==> src/rtl/pipe_hazard_ctrl_pkg.sv <==
// Shared types for the pipeline interlock controller: FSM states and
// scoreboard entries, plus the scoreboard match helper.
package hazard_pkg;

  typedef enum logic [1:0] {RUN = 2'd0, BR_WAIT = 2'd1} hz_state_t;

  typedef struct packed {
    logic       valid;
    logic [3:0] rd;
  } sb_entry_t;

  localparam int SB_DEPTH = 3;

  function automatic logic sb_hit(input sb_entry_t e, input logic [3:0] sel);
    return e.valid && (e.rd == sel);
  endfunction

endpackage

==> src/rtl/pipe_hazard_ctrl_if.sv <==
// Decode-side request and pipe-control bundle between the pipeline
// (master) and the hazard controller (slave).
interface pipe_hazard_ctrl_if #(parameter int selectionBits = 4);
  logic                     dec_valid;
  logic [selectionBits-1:0] dec_rs1;
  logic [selectionBits-1:0] dec_rs2;
  logic                     dec_rs1_used;
  logic                     dec_rs2_used;
  logic                     dec_wr_en;
  logic [selectionBits-1:0] dec_rd;
  logic                     dec_branch;
  logic                     mem_branch_taken;
  logic                     hold_fd;
  logic                     kill_fd;
  logic                     bubble_de;
  logic                     kill_em;

  modport master (
    output dec_valid, dec_rs1, dec_rs2, dec_rs1_used, dec_rs2_used,
           dec_wr_en, dec_rd, dec_branch, mem_branch_taken,
    input  hold_fd, kill_fd, bubble_de, kill_em
  );

  modport slave (
    input  dec_valid, dec_rs1, dec_rs2, dec_rs1_used, dec_rs2_used,
           dec_wr_en, dec_rd, dec_branch, mem_branch_taken,
    output hold_fd, kill_fd, bubble_de, kill_em
  );
endinterface

==> src/rtl/pipe_hazard_ctrl_sat_counter.sv <==
// Saturating event counter: holds at all-ones instead of wrapping.
module hz_sat_counter #(
  parameter int width = 16
) (
  input  logic             clk,
  input  logic             rst,
  input  logic             inc,
  output logic [width-1:0] count
);

  // Count up on inc until all-ones is reached
  always_ff @(posedge clk or posedge rst) begin
    if (rst) begin
      count <= '0;
    end else if (inc && (count != {width{1'b1}})) begin
      count <= count + {{(width-1){1'b0}}, 1'b1};
    end else begin
      count <= count;
    end
  end

endmodule

==> src/rtl/pipe_hazard_ctrl.sv <==
// RAW interlock and taken-branch flush controller with debug counters.
// Optional macro BRANCH_SPECULATE_EN: fetch past branches, no BR_WAIT.
module pipe_hazard_ctrl
  import hazard_pkg::*;
#(
  parameter int registerQuantity = 16,
  parameter int selectionBits    = 4,
  parameter int counterWidth     = 16
) (
  input  logic                    clk,
  input  logic                    rst,
  pipe_hazard_ctrl_if.slave       bus,
  output logic [1:0]              state_o,
  output logic [counterWidth-1:0] stall_cnt,
  output logic [counterWidth-1:0] flush_cnt
);

  // Scoreboard entries carry 4-bit selectors; reject configurations that do not fit.
  if ((selectionBits != 4) || (registerQuantity > (1 << selectionBits))) begin : g_bad_cfg
    $error("pipe_hazard_ctrl: unsupported register configuration");
  end

  hz_state_t  state_r;
  logic [1:0] wait_cnt_r;
  sb_entry_t  sb_r [SB_DEPTH];

  logic hazard_s;
  logic flush_s;
  logic issue_s;
  logic stall_inc_s;

  // Source match against EX, MEM and WB writers (WB included: regfile writes late)
  always_comb begin
    hazard_s = 1'b0;
    for (int i = 0; i < SB_DEPTH; i++) begin
      if (bus.dec_valid &&
          ((bus.dec_rs1_used && sb_hit(sb_r[i], bus.dec_rs1)) ||
           (bus.dec_rs2_used && sb_hit(sb_r[i], bus.dec_rs2)))) begin
        hazard_s = 1'b1;
      end else begin
        hazard_s = hazard_s;
      end
    end
  end

  assign flush_s     = bus.mem_branch_taken;
  assign issue_s     = bus.dec_valid & ~hazard_s & ~flush_s & (state_r == RUN);
  assign stall_inc_s = bus.bubble_de & ~flush_s;
  assign state_o     = state_r;

  // Pipe controls; flush overrides both the hazard stall and the branch wait
  always_comb begin
    bus.hold_fd   = 1'b0;
    bus.kill_fd   = 1'b0;
    bus.bubble_de = 1'b0;
    bus.kill_em   = 1'b0;
    if (flush_s) begin
      bus.kill_fd   = 1'b1;
      bus.bubble_de = 1'b1;
      bus.kill_em   = 1'b1;
    end else if ((state_r == BR_WAIT) || hazard_s) begin
      bus.hold_fd   = 1'b1;
      bus.bubble_de = 1'b1;
    end else begin
      bus.hold_fd   = 1'b0;
      bus.bubble_de = 1'b0;
    end
  end

  // Scoreboard shift EX -> MEM -> WB; a flush squashes the EX writer
  always_ff @(posedge clk or posedge rst) begin
    if (rst) begin
      for (int i = 0; i < SB_DEPTH; i++) begin
        sb_r[i] <= '0;
      end
    end else begin
      sb_r[0] <= '{valid: issue_s & bus.dec_wr_en, rd: bus.dec_rd};
      sb_r[1] <= '{valid: sb_r[0].valid & ~flush_s, rd: sb_r[0].rd};
      sb_r[2] <= sb_r[1];
    end
  end

  // Branch-wait FSM
  always_ff @(posedge clk or posedge rst) begin
    if (rst) begin
      state_r    <= RUN;
      wait_cnt_r <= 2'd0;
    end else begin
      case (state_r)
        RUN: begin
`ifdef BRANCH_SPECULATE_EN
          state_r    <= RUN;
          wait_cnt_r <= 2'd0;
`else
          if (issue_s && bus.dec_branch) begin
            state_r    <= BR_WAIT;
            wait_cnt_r <= 2'd2;
          end else begin
            state_r    <= RUN;
            wait_cnt_r <= 2'd0;
          end
`endif
        end
        BR_WAIT: begin
          wait_cnt_r <= wait_cnt_r - 2'd1;
          if (flush_s || (wait_cnt_r == 2'd1)) begin
            state_r <= RUN;
          end else begin
            state_r <= BR_WAIT;
          end
        end
        default: begin
          state_r    <= RUN;
          wait_cnt_r <= 2'd0;
        end
      endcase
    end
  end

  hz_sat_counter #(.width(counterWidth)) u_stall_cnt (
    .clk   (clk),
    .rst   (rst),
    .inc   (stall_inc_s),
    .count (stall_cnt)
  );

  hz_sat_counter #(.width(counterWidth)) u_flush_cnt (
    .clk   (clk),
    .rst   (rst),
    .inc   (flush_s),
    .count (flush_cnt)
  );

endmodule

==> src/flat_wrapper.sv <==
// flat-port wrapper written by rule: the top's interface ports become plain ports
module pipe_hazard_ctrl_flat import hazard_pkg::*;
#(
  parameter int registerQuantity = 16,
  parameter int selectionBits    = 4,
  parameter int counterWidth     = 16
)
  (clk, rst, state_o, stall_cnt, flush_cnt, bus_dec_valid, bus_dec_rs1, bus_dec_rs2, bus_dec_rs1_used, bus_dec_rs2_used, bus_dec_wr_en, bus_dec_rd, bus_dec_branch, bus_mem_branch_taken, bus_hold_fd, bus_kill_fd, bus_bubble_de, bus_kill_em);
  pipe_hazard_ctrl_if #(.selectionBits(selectionBits)) bus_i ();
  input  logic clk;
  input  logic rst;
  output logic [1:0] state_o;
  output logic [counterWidth-1:0] stall_cnt;
  output logic [counterWidth-1:0] flush_cnt;
  input wire logic [$bits(bus_i.dec_valid)-1:0] bus_dec_valid;
  input wire logic [$bits(bus_i.dec_rs1)-1:0] bus_dec_rs1;
  input wire logic [$bits(bus_i.dec_rs2)-1:0] bus_dec_rs2;
  input wire logic [$bits(bus_i.dec_rs1_used)-1:0] bus_dec_rs1_used;
  input wire logic [$bits(bus_i.dec_rs2_used)-1:0] bus_dec_rs2_used;
  input wire logic [$bits(bus_i.dec_wr_en)-1:0] bus_dec_wr_en;
  input wire logic [$bits(bus_i.dec_rd)-1:0] bus_dec_rd;
  input wire logic [$bits(bus_i.dec_branch)-1:0] bus_dec_branch;
  input wire logic [$bits(bus_i.mem_branch_taken)-1:0] bus_mem_branch_taken;
  output wire logic [$bits(bus_i.hold_fd)-1:0] bus_hold_fd;
  output wire logic [$bits(bus_i.kill_fd)-1:0] bus_kill_fd;
  output wire logic [$bits(bus_i.bubble_de)-1:0] bus_bubble_de;
  output wire logic [$bits(bus_i.kill_em)-1:0] bus_kill_em;
  assign bus_i.dec_valid = bus_dec_valid;
  assign bus_i.dec_rs1 = bus_dec_rs1;
  assign bus_i.dec_rs2 = bus_dec_rs2;
  assign bus_i.dec_rs1_used = bus_dec_rs1_used;
  assign bus_i.dec_rs2_used = bus_dec_rs2_used;
  assign bus_i.dec_wr_en = bus_dec_wr_en;
  assign bus_i.dec_rd = bus_dec_rd;
  assign bus_i.dec_branch = bus_dec_branch;
  assign bus_i.mem_branch_taken = bus_mem_branch_taken;
  assign bus_hold_fd = bus_i.hold_fd;
  assign bus_kill_fd = bus_i.kill_fd;
  assign bus_bubble_de = bus_i.bubble_de;
  assign bus_kill_em = bus_i.kill_em;
  pipe_hazard_ctrl #(.registerQuantity(registerQuantity), .selectionBits(selectionBits), .counterWidth(counterWidth)) u_core (.clk(clk), .rst(rst), .bus(bus_i), .state_o(state_o), .stall_cnt(stall_cnt), .flush_cnt(flush_cnt));
endmodule
==> config.mk <==
export PLATFORM = asap7
export DESIGN_NAME = pipe_hazard_ctrl_flat
export DESIGN_NICKNAME = d
export VERILOG_FILES = /design/src/rtl/pipe_hazard_ctrl_pkg.sv /design/src/rtl/pipe_hazard_ctrl_if.sv /design/src/rtl/pipe_hazard_ctrl_sat_counter.sv /design/src/rtl/pipe_hazard_ctrl.sv /design/src/flat_wrapper.sv
export SDC_FILE = /design/constraint.sdc
export NUM_CORES = 1
export LEC_CHECK = 0
export BUFFER_PORTS_ARGS = -buffer_cell BUFx2_ASAP7_75t_R
export CAP_MARGIN = 20
export CELL_PAD_IN_SITES_DETAIL_PLACEMENT = 0
export CELL_PAD_IN_SITES_GLOBAL_PLACEMENT = 2
export CORE_MARGIN = 2.5
export CORE_UTILIZATION = 38
export CORNER = BC
export CTS_CLUSTER_SIZE = 25
export DETAILED_ROUTE_END_ITERATION = 10
export PLACE_DENSITY = 0.83
export SLEW_MARGIN = 5
export SYNTH_ARGS = -nofsm -noshare
export SYNTH_HDL_FRONTEND = slang
export SYNTH_SLANG_ARGS = --single-unit
==> constraint.sdc <==
# times in ps, capacitances in fF
create_clock -name clk -period 326 [get_ports clk]
set_input_delay 16.3 -clock clk [delete_from_list [all_inputs] [get_ports clk]]
set_output_delay 16.3 -clock clk [all_outputs]
set_load 0.5 [all_outputs]
## Yosys cells after proc, flatten, opt, wreduce, memory -nomap -nowiden

Cells that the tools add are included.

| cells by class | value |
|---|---|
| add/sub/neg operators | 3 |
| $mul | 0 |
| div/mod/pow operators | 0 |
| order comparisons | 0 |
| eq/ne operators | 10 |
| shift-type cells | 0 |
| muxes and demuxes | 12 |
| bitwise gates (word level) | 8 |
| reduce and logical (&&, ||, !) cells | 24 |

Operator list:

| cell | count |
|---|---|
| adder 16 x 1 -> 16 bit, second input constant | 2 |
| != test 16 bit, second input constant | 2 |
| == test 4 bit | 6 |
| logical AND 1 bit | 18 |
| 2-to-1 mux 1 bit | 9 |
| case mux 2 bit (2 select lines) | 2 |
| AND 1 bit | 6 |
| logical OR 1 bit | 5 |
| == test 2 x 1 -> 1 bit, second input constant | 2 |
| logical NOT 2 bit | 1 |
| 2-to-1 mux 2 bit | 1 |
| NOT 1 bit | 2 |
| subtractor 2 x 1 -> 2 bit, second input constant | 1 |

| storage, ports and cells | value |
|---|---|
| register bits | 51 |
| latch bits | 0 |
| bits in writable memories | 0 |
| ROM bits | 0 |
| bits of input ports | 20 |
| word-level logic and storage cells | 67 |
| memories | 0 |

## Longest topological paths before layout

Gate-level depths: netlist of the first run.

| depth | value |
|---|---|
| word-level depth | 15 |
| gate-level depth with buffers | 8 |
| depth with buffers taken out | 7 |

## Modules after synthesis

From an unflattened synthesis of the first run, not the netlist that was laid out.

| second synthesis, totals | value |
|---|---|
| cell total of the unflattened synthesis | 273 |
| area total of the unflattened synthesis | 41.174 µm² |

Modules (own cells, without submodules):

| module | instances | cells an instance | area an instance (µm²) | seq. area each (µm²) |
|---|---|---|---|---|
| hz_sat_counter | 2 | 91 | 13.297 | 6.065 |
| pipe_hazard_ctrl | 1 | 91 | 14.580 | 6.823 |

## Worst setup path before layout of the first run

Ideal clock, no wire load.

| path | value |
|---|---|
| path type | reg-to-reg |
| start point | reg u_core.u_flush_cnt.count[4] |
| end point | reg u_core.u_flush_cnt.count[9] |
| library setup time | 15.2 ps |
| arrival | 222.0 ps |
| required time | 310.8 ps |
| setup slack | 88.8 ps |
| cell stages (with the launch flop) | 8 |
| path buffers | 0 |
| clock period less this slack | 237.2 ps |
| cell sequence | DFFASRHQNx1 > OR5x1 > OR5x1 > OR3x1 > NAND2x2 > OR2x6 > OR3x2 > XNOR2x1 |

| on the way | value |
|---|---|
| longest elaborated chain between the ends | 2 |

RTL lines:

| item | RTL line | text |
|---|---|---|
| start, declared | pipe_hazard_ctrl_sat_counter.sv:8 | `output logic [width-1:0] count` |
| start signal, assigned | pipe_hazard_ctrl_sat_counter.sv:16 | `count <= count + {{(width-1){1'b0}}, 1'b1};` |
| start signal, assigned | pipe_hazard_ctrl_sat_counter.sv:18 | `count <= count;` |
| branches (longest 2 deep; another with adder 16 x 1 -> 16 bit) | -- |  |

Several ways; the timed one is not identified.
A chain may end at the register's enable or synchronous reset.

## Worst setup path in the final report of the first run

| path | value |
|---|---|
| start point | reg u_core.sb_r[1] (netlist bit) |
| end point | out bus_hold_fd |

| on the way | value |
|---|---|
| longest elaborated chain between the ends | 9 |

RTL lines:

| item | RTL line | text |
|---|---|---|
| start, declared | pipe_hazard_ctrl.sv:25 | `sb_entry_t sb_r [SB_DEPTH];` |
| == test 4 bit | pipe_hazard_ctrl_pkg.sv:15 | `return e.valid && (e.rd == sel);` |
| logical AND 1 bit | pipe_hazard_ctrl_pkg.sv:15 |  |
| logical AND 1 bit, on equally long branches | pipe_hazard_ctrl.sv:37, pipe_hazard_ctrl.sv:38 |  |
| logical OR 1 bit * | pipe_hazard_ctrl.sv:37 | `((bus.dec_rs1_used && sb_hit(sb_r[i], bus.dec_rs1)) \|\|` |
| logical AND 1 bit * | pipe_hazard_ctrl.sv:36 | `if (bus.dec_valid &&` |
| 2-to-1 mux 1 bit * | pipe_hazard_ctrl.sv:36 |  |
| logical OR 1 bit * | pipe_hazard_ctrl.sv:61 | `end else if ((state_r == BR_WAIT) \|\| hazard_s) begin` |
| 2-to-1 mux 1 bit * | pipe_hazard_ctrl.sv:61 |  |
| 2-to-1 mux 1 bit * | pipe_hazard_ctrl.sv:57 | `if (flush_s) begin` |
| end, declared | flat_wrapper.sv:24 | `output wire logic [$bits(bus_i.hold_fd)-1:0] bus_hold_fd;` |

Mark *: on every way between the ends. The rest lies on a longest branch, timed or not.

==> impl_metrics.py, run 1 <==
metrics = {
    "outcome": {
        "status": "complete, no violations",
    },
    "clock_network": {
        "cts_buffers": 5,
        "cts_num_sinks": 50,
        "root_buffer": "BUFx2",
        "clkTransAtPathRegs_ps": 31,
        "htreeDepth": 2,
        "cts_tree": "done",
        "cts_buffer_depth": 2,
        "post_cts_resize_count": 0,
        "insertion_delay_ps": 42,
    },
    "die": {
        "die_h_um": 15.04,
        "design.die.area_um2": 226.1,
        "rows": 36,
        "start_util_pct": 39.43,
        "fp.coreArea_um2": 97.10,
        "die_w_um": 15.04,
        "io_pins": 58,
    },
    "finish": {
        "multi_input_area_um2": 16.59,
        "n_antenna_cell": 0,
        "fillers": 566,
        "area_growth_pct": 26.28,
        "nets": 389,
        "seqCellArea_um2": 18.95,
        "drive_gt1_share_pct": 36.76,
    },
    "logic_synthesis": {
        "synth_area_per_cell_um2": 0.1569,
        "syn-cell-area_um2": 38.29,
        "seq_area_frac_synth_pct": 49.50,
        "ys_warn_count": 1,
        "ys_ff_latch": 50,
        "synth_cells": 244,
        "synth_cell_types": 28,
    },
    "critical_path": {
        "timing.rr.end": "u_core.u_flush_cnt.count[11]$_DFFE_PP0P_",
        "r2r_cells": 7,
        "slowest_stage": "DFFASRHQNx1",
        "reg2reg_slack_ps": 68,
        "path_cells": "XNOR2x1, OR3x1, OR4x1, AND5x1, OA21x2, OR2x2, INVx1, BUFx2",
        "rr_startpoint": "u_core.u_flush_cnt.count[4]$_DFFE_PP0P_",
        "cp_top_family": "simple AND/OR/NAND/NOR gates",
        "crit_path_start_kind": "register",
        "cp_max_fo": 17,
        "worstSetupPathType": "register to output pin",
        "cpPeakStageDelay_ps": 56,
        "crit_buf_inv": 2,
        "crit_arrival_ps": 266,
        "crit_required_ps": 310,
        "worst_setup_path_end_kind": "output pin",
    },
    "timing": {
        "period_needed_ps": 282.4,
        "finalCritPeriodShare_pct": 86.61,
        "setup_viol_count_final": 0,
        "skew_ps": 4.765,
        "max_freq_ghz": 3.542,
        "rsz0062_at_grt": "false",
        "slew_headroom_pct": 63.70,
        "worst_slack_ps": 43.64,
        "finalHoldViolCount": 0,
        "fin_setup_tns_ps": 0,
        "worst_slew_pin_slew_ps": 116.2,
        "slew_viol_final": 0,
    },
    "placement": {
        "gp_congestion": 0.5029,
        "dp_hpwl_um": 588.5,
        "place_ws_ps": 74.09,
        "io_buffers": 56,
    },
    "power_and_ir_drop": {
        "swShare_pct": 31.37,
        "clkPwrFrac_pct": 21.8,
        "ir_worst_vdd_v": 0.003788,
        "combPwrFrac_pct": 31.3,
        "p_int_uw": 410.1,
        "power_density_nw_per_um2": 12360,
        "seq_power_share_pct": 46.9,
        "total_power_uw": 597.5,
        "power.switching_uw": 187.4,
        "p_leak_nw": 24.59,
    },
    "route": {
        "drc_errors": 0,
        "avgRoutedWirePerCell_um": 1.692,
        "vias": 2482,
        "wirelength_um": 748,
        "postRouteAntennaNets": 0,
        "dr.pass1.iters": 3,
        "drt_iter0_drc": 45,
        "post_drt_via_cell_ratio": 5.615,
    },
    "global_route": {
        "grt_pass1_wl_um": 1193,
        "grt_max_degree": 51,
        "grt_pass1_vias": 2352,
        "overflow": 0,
        "track_usage_pct": 4.068,
    },
    "run": {
        "maxCapViolCount": 0,
    },
    "worst_hold_path": {
        "min_path_type": "primary input to async pin",
    },
}
cell type report:
class / instances / share of cell area, %
Sequential cell: 50 / 39.20
Multi-Input combinational cell: 137 / 34.32
Timing Repair Buffer: 75 / 11.34
Tie cell: 51 / 4.614
Inverter: 49 / 4.433
Tap cell: 72 / 4.343
Clock buffer: 8 / 1.749
synthesized netlist by cell type:
cell type | number | share of area [%]
AOI21x1 | 1 | 0.30
XOR2x2 | 8 | 3.4
XNOR2x1 | 14 | 6.4
OA21x2 | 3 | 0.80
AO21x1 | 3 | 0.69
XNOR2x2 | 23 | 9.6
OR3x2 | 2 | 0.53
TIELOx1 | 1 | 0.11
AND5x1 | 1 | 0.30
OR3x1 | 15 | 3.4
BUFx2 | 5 | 0.95
NOR2x1 | 6 | 1.4
BUFx6f | 1 | 0.38
OR4x1 | 12 | 3.2
AND2x2 | 6 | 1.4
AOI22x1 | 1 | 0.38
OAI21x1 | 7 | 2.1
DFFASRHQNx1 | 50 | 50
OR2x6 | 1 | 0.46
TIEHIx1 | 1 | 0.11
OR5x1 | 11 | 3.4
AND3x1 | 7 | 1.6
INVx1 | 49 | 5.6
OA211x2 | 1 | 0.30
NAND2x1 | 4 | 0.91
NAND2x2 | 1 | 0.38
AO32x1 | 2 | 0.61
OR2x2 | 8 | 1.8
repair_timing:
| action | CTS | global route |
|---|---|---|
| setup endpoints to repair | 0 | 0 |
| setup buffers | 0 | 0 |
| hold buffers | 18 | 0 |
| hold endpoints to repair | 7 | 0 |
cells in the final DEF (no fill, tap or decap), drive strengths merged:
master     netlist  final
OA21             3      3
OAI21            7      7
AOI22            1      1
AND2             6      6
AND5             1      1
OR5             11     11
AND3             7      7
OR3             17     17
TIELO            1      1
INV             49     49
OR2              9      9
XNOR2           37     37
NAND2            5      5
AOI21            1      1
AO21             3      3
XOR2             8      8
OR4             12     12
BUF              6     83
TIEHI            1     50
AO32             2      2
NOR2             6      6
DFFASRHQN       50     50
OA211            1      1
metal layers:
metal	vias up	routed length (µm)	share of wire, %	GRT usage (%)
M1	960	-	-	-
M2	1373	285	38	8.413
M3	116	354	47	7.931
M4	33	77	10	2.382
M5	0	31	4.1	1.160
M6	0	0	0	0
M7	-	0	0	0
cells by family after synthesis:
logic type | share of synthesized area, %
buffers and inverters | 6.931
AO/OA/AOI/OAI | 5.217
XOR/XNOR | 19.38
other | 0.2285
AND/OR/NAND/NOR | 18.74
flip-flops | 49.50
registers in the layout, indices dropped and copies added (netlist names):
name and count:
u_core.state_o 1, u_core.u_flush_cnt.count 16, u_core.u_stall_cnt.count 16, u_core.wait_cnt_r 2, u_core.sb_r 15
worst register-to-register path, delay by kind of cell, from the launching register on:
kind	cells	stage delay (ps)
AND/OR/NAND/NOR	6	174
XOR/XNOR	1	15
flip-flops	1	55
stage by stage:
| stage | hold WS (ps) | instance area, µm² | std cells | util [%] |
|---|---|---|---|---|
| 3_3_place_gp | 17.56 | 46.19 | 416 | 47.57 |
| 5_1_grt | 3.943 | 48.35 | 442 | 49.79 |
| 3_5_place_dp | 17.48 | 46.19 | 416 | 47.57 |
| 6_report | 3.032 | 48.35 | 442 | 49.79 |
| 4_1_cts | 0.9094 | 48.35 | 442 | 49.79 |
| 2_1_floorplan | 6.328 | 40.43 | 293 | - |
how the worst max path moves through the flow:
stage                                                to  slack (ps)  depth (start not counted)                                startpoint
2_1_floorplan   u_core.u_flush_cnt.count[9]$_DFFE_PP0P_          89                          7   u_core.u_flush_cnt.count[4]$_DFFE_PP0P_
3_3_place_gp    u_core.u_flush_cnt.count[9]$_DFFE_PP0P_          75                          7  u_core.u_flush_cnt.count[10]$_DFFE_PP0P_
3_5_place_dp   u_core.u_flush_cnt.count[11]$_DFFE_PP0P_          74                          7   u_core.u_flush_cnt.count[8]$_DFFE_PP0P_
4_1_cts                                     bus_hold_fd          42                          8                  u_core.sb_r[1]$_DFF_PP0_
5_1_grt                                     bus_hold_fd          32                          8                  u_core.sb_r[1]$_DFF_PP0_
6_report                                    bus_hold_fd          44                          8                  u_core.sb_r[1]$_DFF_PP0_
power by group through the flow:
stage	combinational, mW	sequential, mW	clock, mW
after global placement	0.184	0.286	0
after CTS	0.191	0.280	0.135
after global routing	0.200	0.284	0.140
after detailed placement	0.186	0.286	0
final	0.187	0.280	0.130
after floorplan	0.129	0.281	0
No activity file was read; power rests on OpenSTA's default activity.
==> run 2: changes to the inputs <==
Settings changed: ABC_CLOCK_PERIOD_IN_PS set to 326, BUFFER_PORTS_ARGS -buffer_cell BUFx2_ASAP7_75t_R to not set, CORE_UTILIZATION 38 to 42, DONT_BUFFER_PORTS set to 1, PLACE_DENSITY 0.83 to 0.81.
==> impl_metrics.py, run 2 (synthesis gave the netlist of run 1 again) <==
metrics = {
    "route": {
        "avgRoutedWirePerCell_um": 1.860,
        "wl_m2_um": 272,
        "wirelength_um": 729,
        "drt_iter0_drc": 37,
        "post_drt_via_cell_ratio": 5.941,
        "drc_errors": 0,
        "postRouteAntennaNets": 0,
        "dr.pass1.iters": 2,
        "wl_m4_um": 83,
        "dr_wl_m3_um": 343,
        "vias": 2329,
    },
    "timing": {
        "setup_viol_count_final": 0,
        "period_needed_ps": 272.5,
        "fin_setup_tns_ps": 0,
        "finalCritPeriodShare_pct": 83.57,
        "skew_ps": 4.701,
        "slew_viol_final": 0,
        "worst_slew_pin_slew_ps": 109.5,
        "slew_headroom_pct": 65.77,
        "finalHoldViolCount": 0,
        "rsz0062_at_grt": "false",
        "max_freq_ghz": 3.670,
    },
    "clock_network": {
        "cts_tree": "done",
        "insertion_delay_ps": 44,
        "post_cts_resize_count": 0,
        "htreeDepth": 2,
        "clkTransAtPathRegs_ps": 33,
        "cts_buffers": 5,
        "cts_buffer_depth": 2,
        "cts_num_sinks": 50,
        "root_buffer": "BUFx2",
    },
    "placement": {
        "gp_congestion": 0.5183,
        "dp.cells": 356,
        "io_buffers": 0,
        "placedInstanceArea_um2": 41.99,
        "dp_hpwl_um": 559.3,
    },
    "die": {
        "die_w_um": 14.55,
        "rows": 34,
        "start_util_pct": 43.88,
        "fp.coreArea_um2": 87.25,
        "design.die.area_um2": 211.6,
        "die_h_um": 14.55,
        "io_pins": 58,
    },
    "critical_path": {
        "crit_required_ps": 310,
        "cpPeakStageDelay_ps": 56,
        "crit_path_start_kind": "register",
        "slowest_stage": "DFFASRHQNx1",
        "worstSetupPathType": "register to output pin",
        "cp_top_family": "simple AND/OR/NAND/NOR gates",
        "worst_setup_path_end_kind": "output pin",
        "crit_buf_inv": 1,
        "crit_arrival_ps": 256,
        "path_cells": "XNOR2x1, OR3x1, OR4x1, AND5x1, OA21x2, OR2x2, INVx1",
        "cp_max_fo": 17,
    },
    "finish": {
        "reg_top3": "u_core.u_flush_cnt.count (16), u_core.u_stall_cnt.count (16), u_core.sb_r (15)",
        "area_growth_pct": 17.37,
        "finalCoreUtilization_pct": 51.50,
        "drive_gt1_share_pct": 27.78,
        "multi_input_area_um2": 16.59,
        "n_antenna_cell": 0,
        "nets": 343,
        "stdcell_count": 392,
        "seqCellArea_um2": 18.95,
        "fillers": 483,
        "design_area_um2": 44.94,
        "final_cell_mix": "DFFASRHQNx1, TIEHIx1, INVx1",
    },
    "global_route": {
        "track_usage_pct": 4.229,
        "grt_max_degree": 51,
        "overflow": 0,
        "grt_pass1_vias": 2123,
        "grt_pass1_wl_um": 1122,
    },
    "worst_hold_path": {
        "min_path_type": "primary input to async pin",
    },
    "power_and_ir_drop": {
        "power_density_nw_per_um2": 12600,
        "p_leak_nw": 22.25,
        "ir_worst_vdd_v": 0.003099,
    },
    "run": {
        "maxCapViolCount": 0,
    },
    "outcome": {
        "status": "complete, no violations",
    },
}
-- run 2: changes by cell type in the layout (fill, tap and decap cells not counted), sizes merged --
cell,before,now
INV,49,50
BUF,83,36
-- run 2: final cells by class --
class	count	share of cell area [%]
flip-flops and latches	50	42.18
multi-input cells	137	36.92
tie cells	51	4.964
inverters	49	4.770
repair buffers	29	4.737
well taps	68	4.413
clock buffers	7	1.849
clock inverters	1	0.1622
-- run 2: metrics by stage --
stage	hold WS (ps)	power [mW]	worst slack [ps]
detailed placement	6.435	0.4255	75.86
global placement	6.429	0.4249	76.42
finish	3.193	0.5660	53.55
global route	2.552	0.5900	42.17
CTS	2.985	0.5738	51.10
floorplan	6.328	0.4102	88.82
-- run 2: report_power, final --
group	internal, mW	switching [mW]
combinational	0.0820	0.0637
clock	0.0646	0.0755
sequential	0.240	0.0404
total	0.386	0.180
-- run 2: repair_timing --
item,CTS,global route
endpoints found under the setup margin,0,0
setup buffers,0,0
hold endpoints to repair,81,0
hold buffers,28,0
-- run 2: worst register-to-register path, stage delays in order (launching register included) --
cell and delay, ps:
DFFASRHQNx1 56, XNOR2x1 20, OR3x1 20, OR4x1 26, AND5x1 24, OA21x2 37
OR5x1 39, XNOR2x2 22
-- run 2: worst paths after layout --
path                                     startpoint                                       end  slack [ps]  cells past startpoint
setup / recovery           u_core.sb_r[1]$_DFF_PP0_                               bus_hold_fd          54                      7
hold / removal                                  rst   u_core.u_stall_cnt.count[0]$_DFFE_PP0P_           3                      3
setup reg to reg           u_core.sb_r[1]$_DFF_PP0_  u_core.u_stall_cnt.count[11]$_DFFE_PP0P_          71                      7
max in group asynchronous                       rst                  u_core.sb_r[5]$_DFF_PP0_         294                      3
min in group clk                      bus_dec_rd[2]                 u_core.sb_r[12]$_DFF_PP0_           5                      4
hold reg to reg            u_core.sb_r[9]$_DFF_PP0_                  u_core.sb_r[4]$_DFF_PP0_          31                      1
-- run 2: routing by layer --
layer / vias to the layer above / track usage [%] / share of wire, %
M7: - / 0 / 0
M6: 0 / 0 / 0
M5: 0 / 1.308 / 4.0
M4: 34 / 2.719 / 11
M3: 109 / 7.875 / 47
M2: 1319 / 8.865 / 37
M1: 867 / - / -
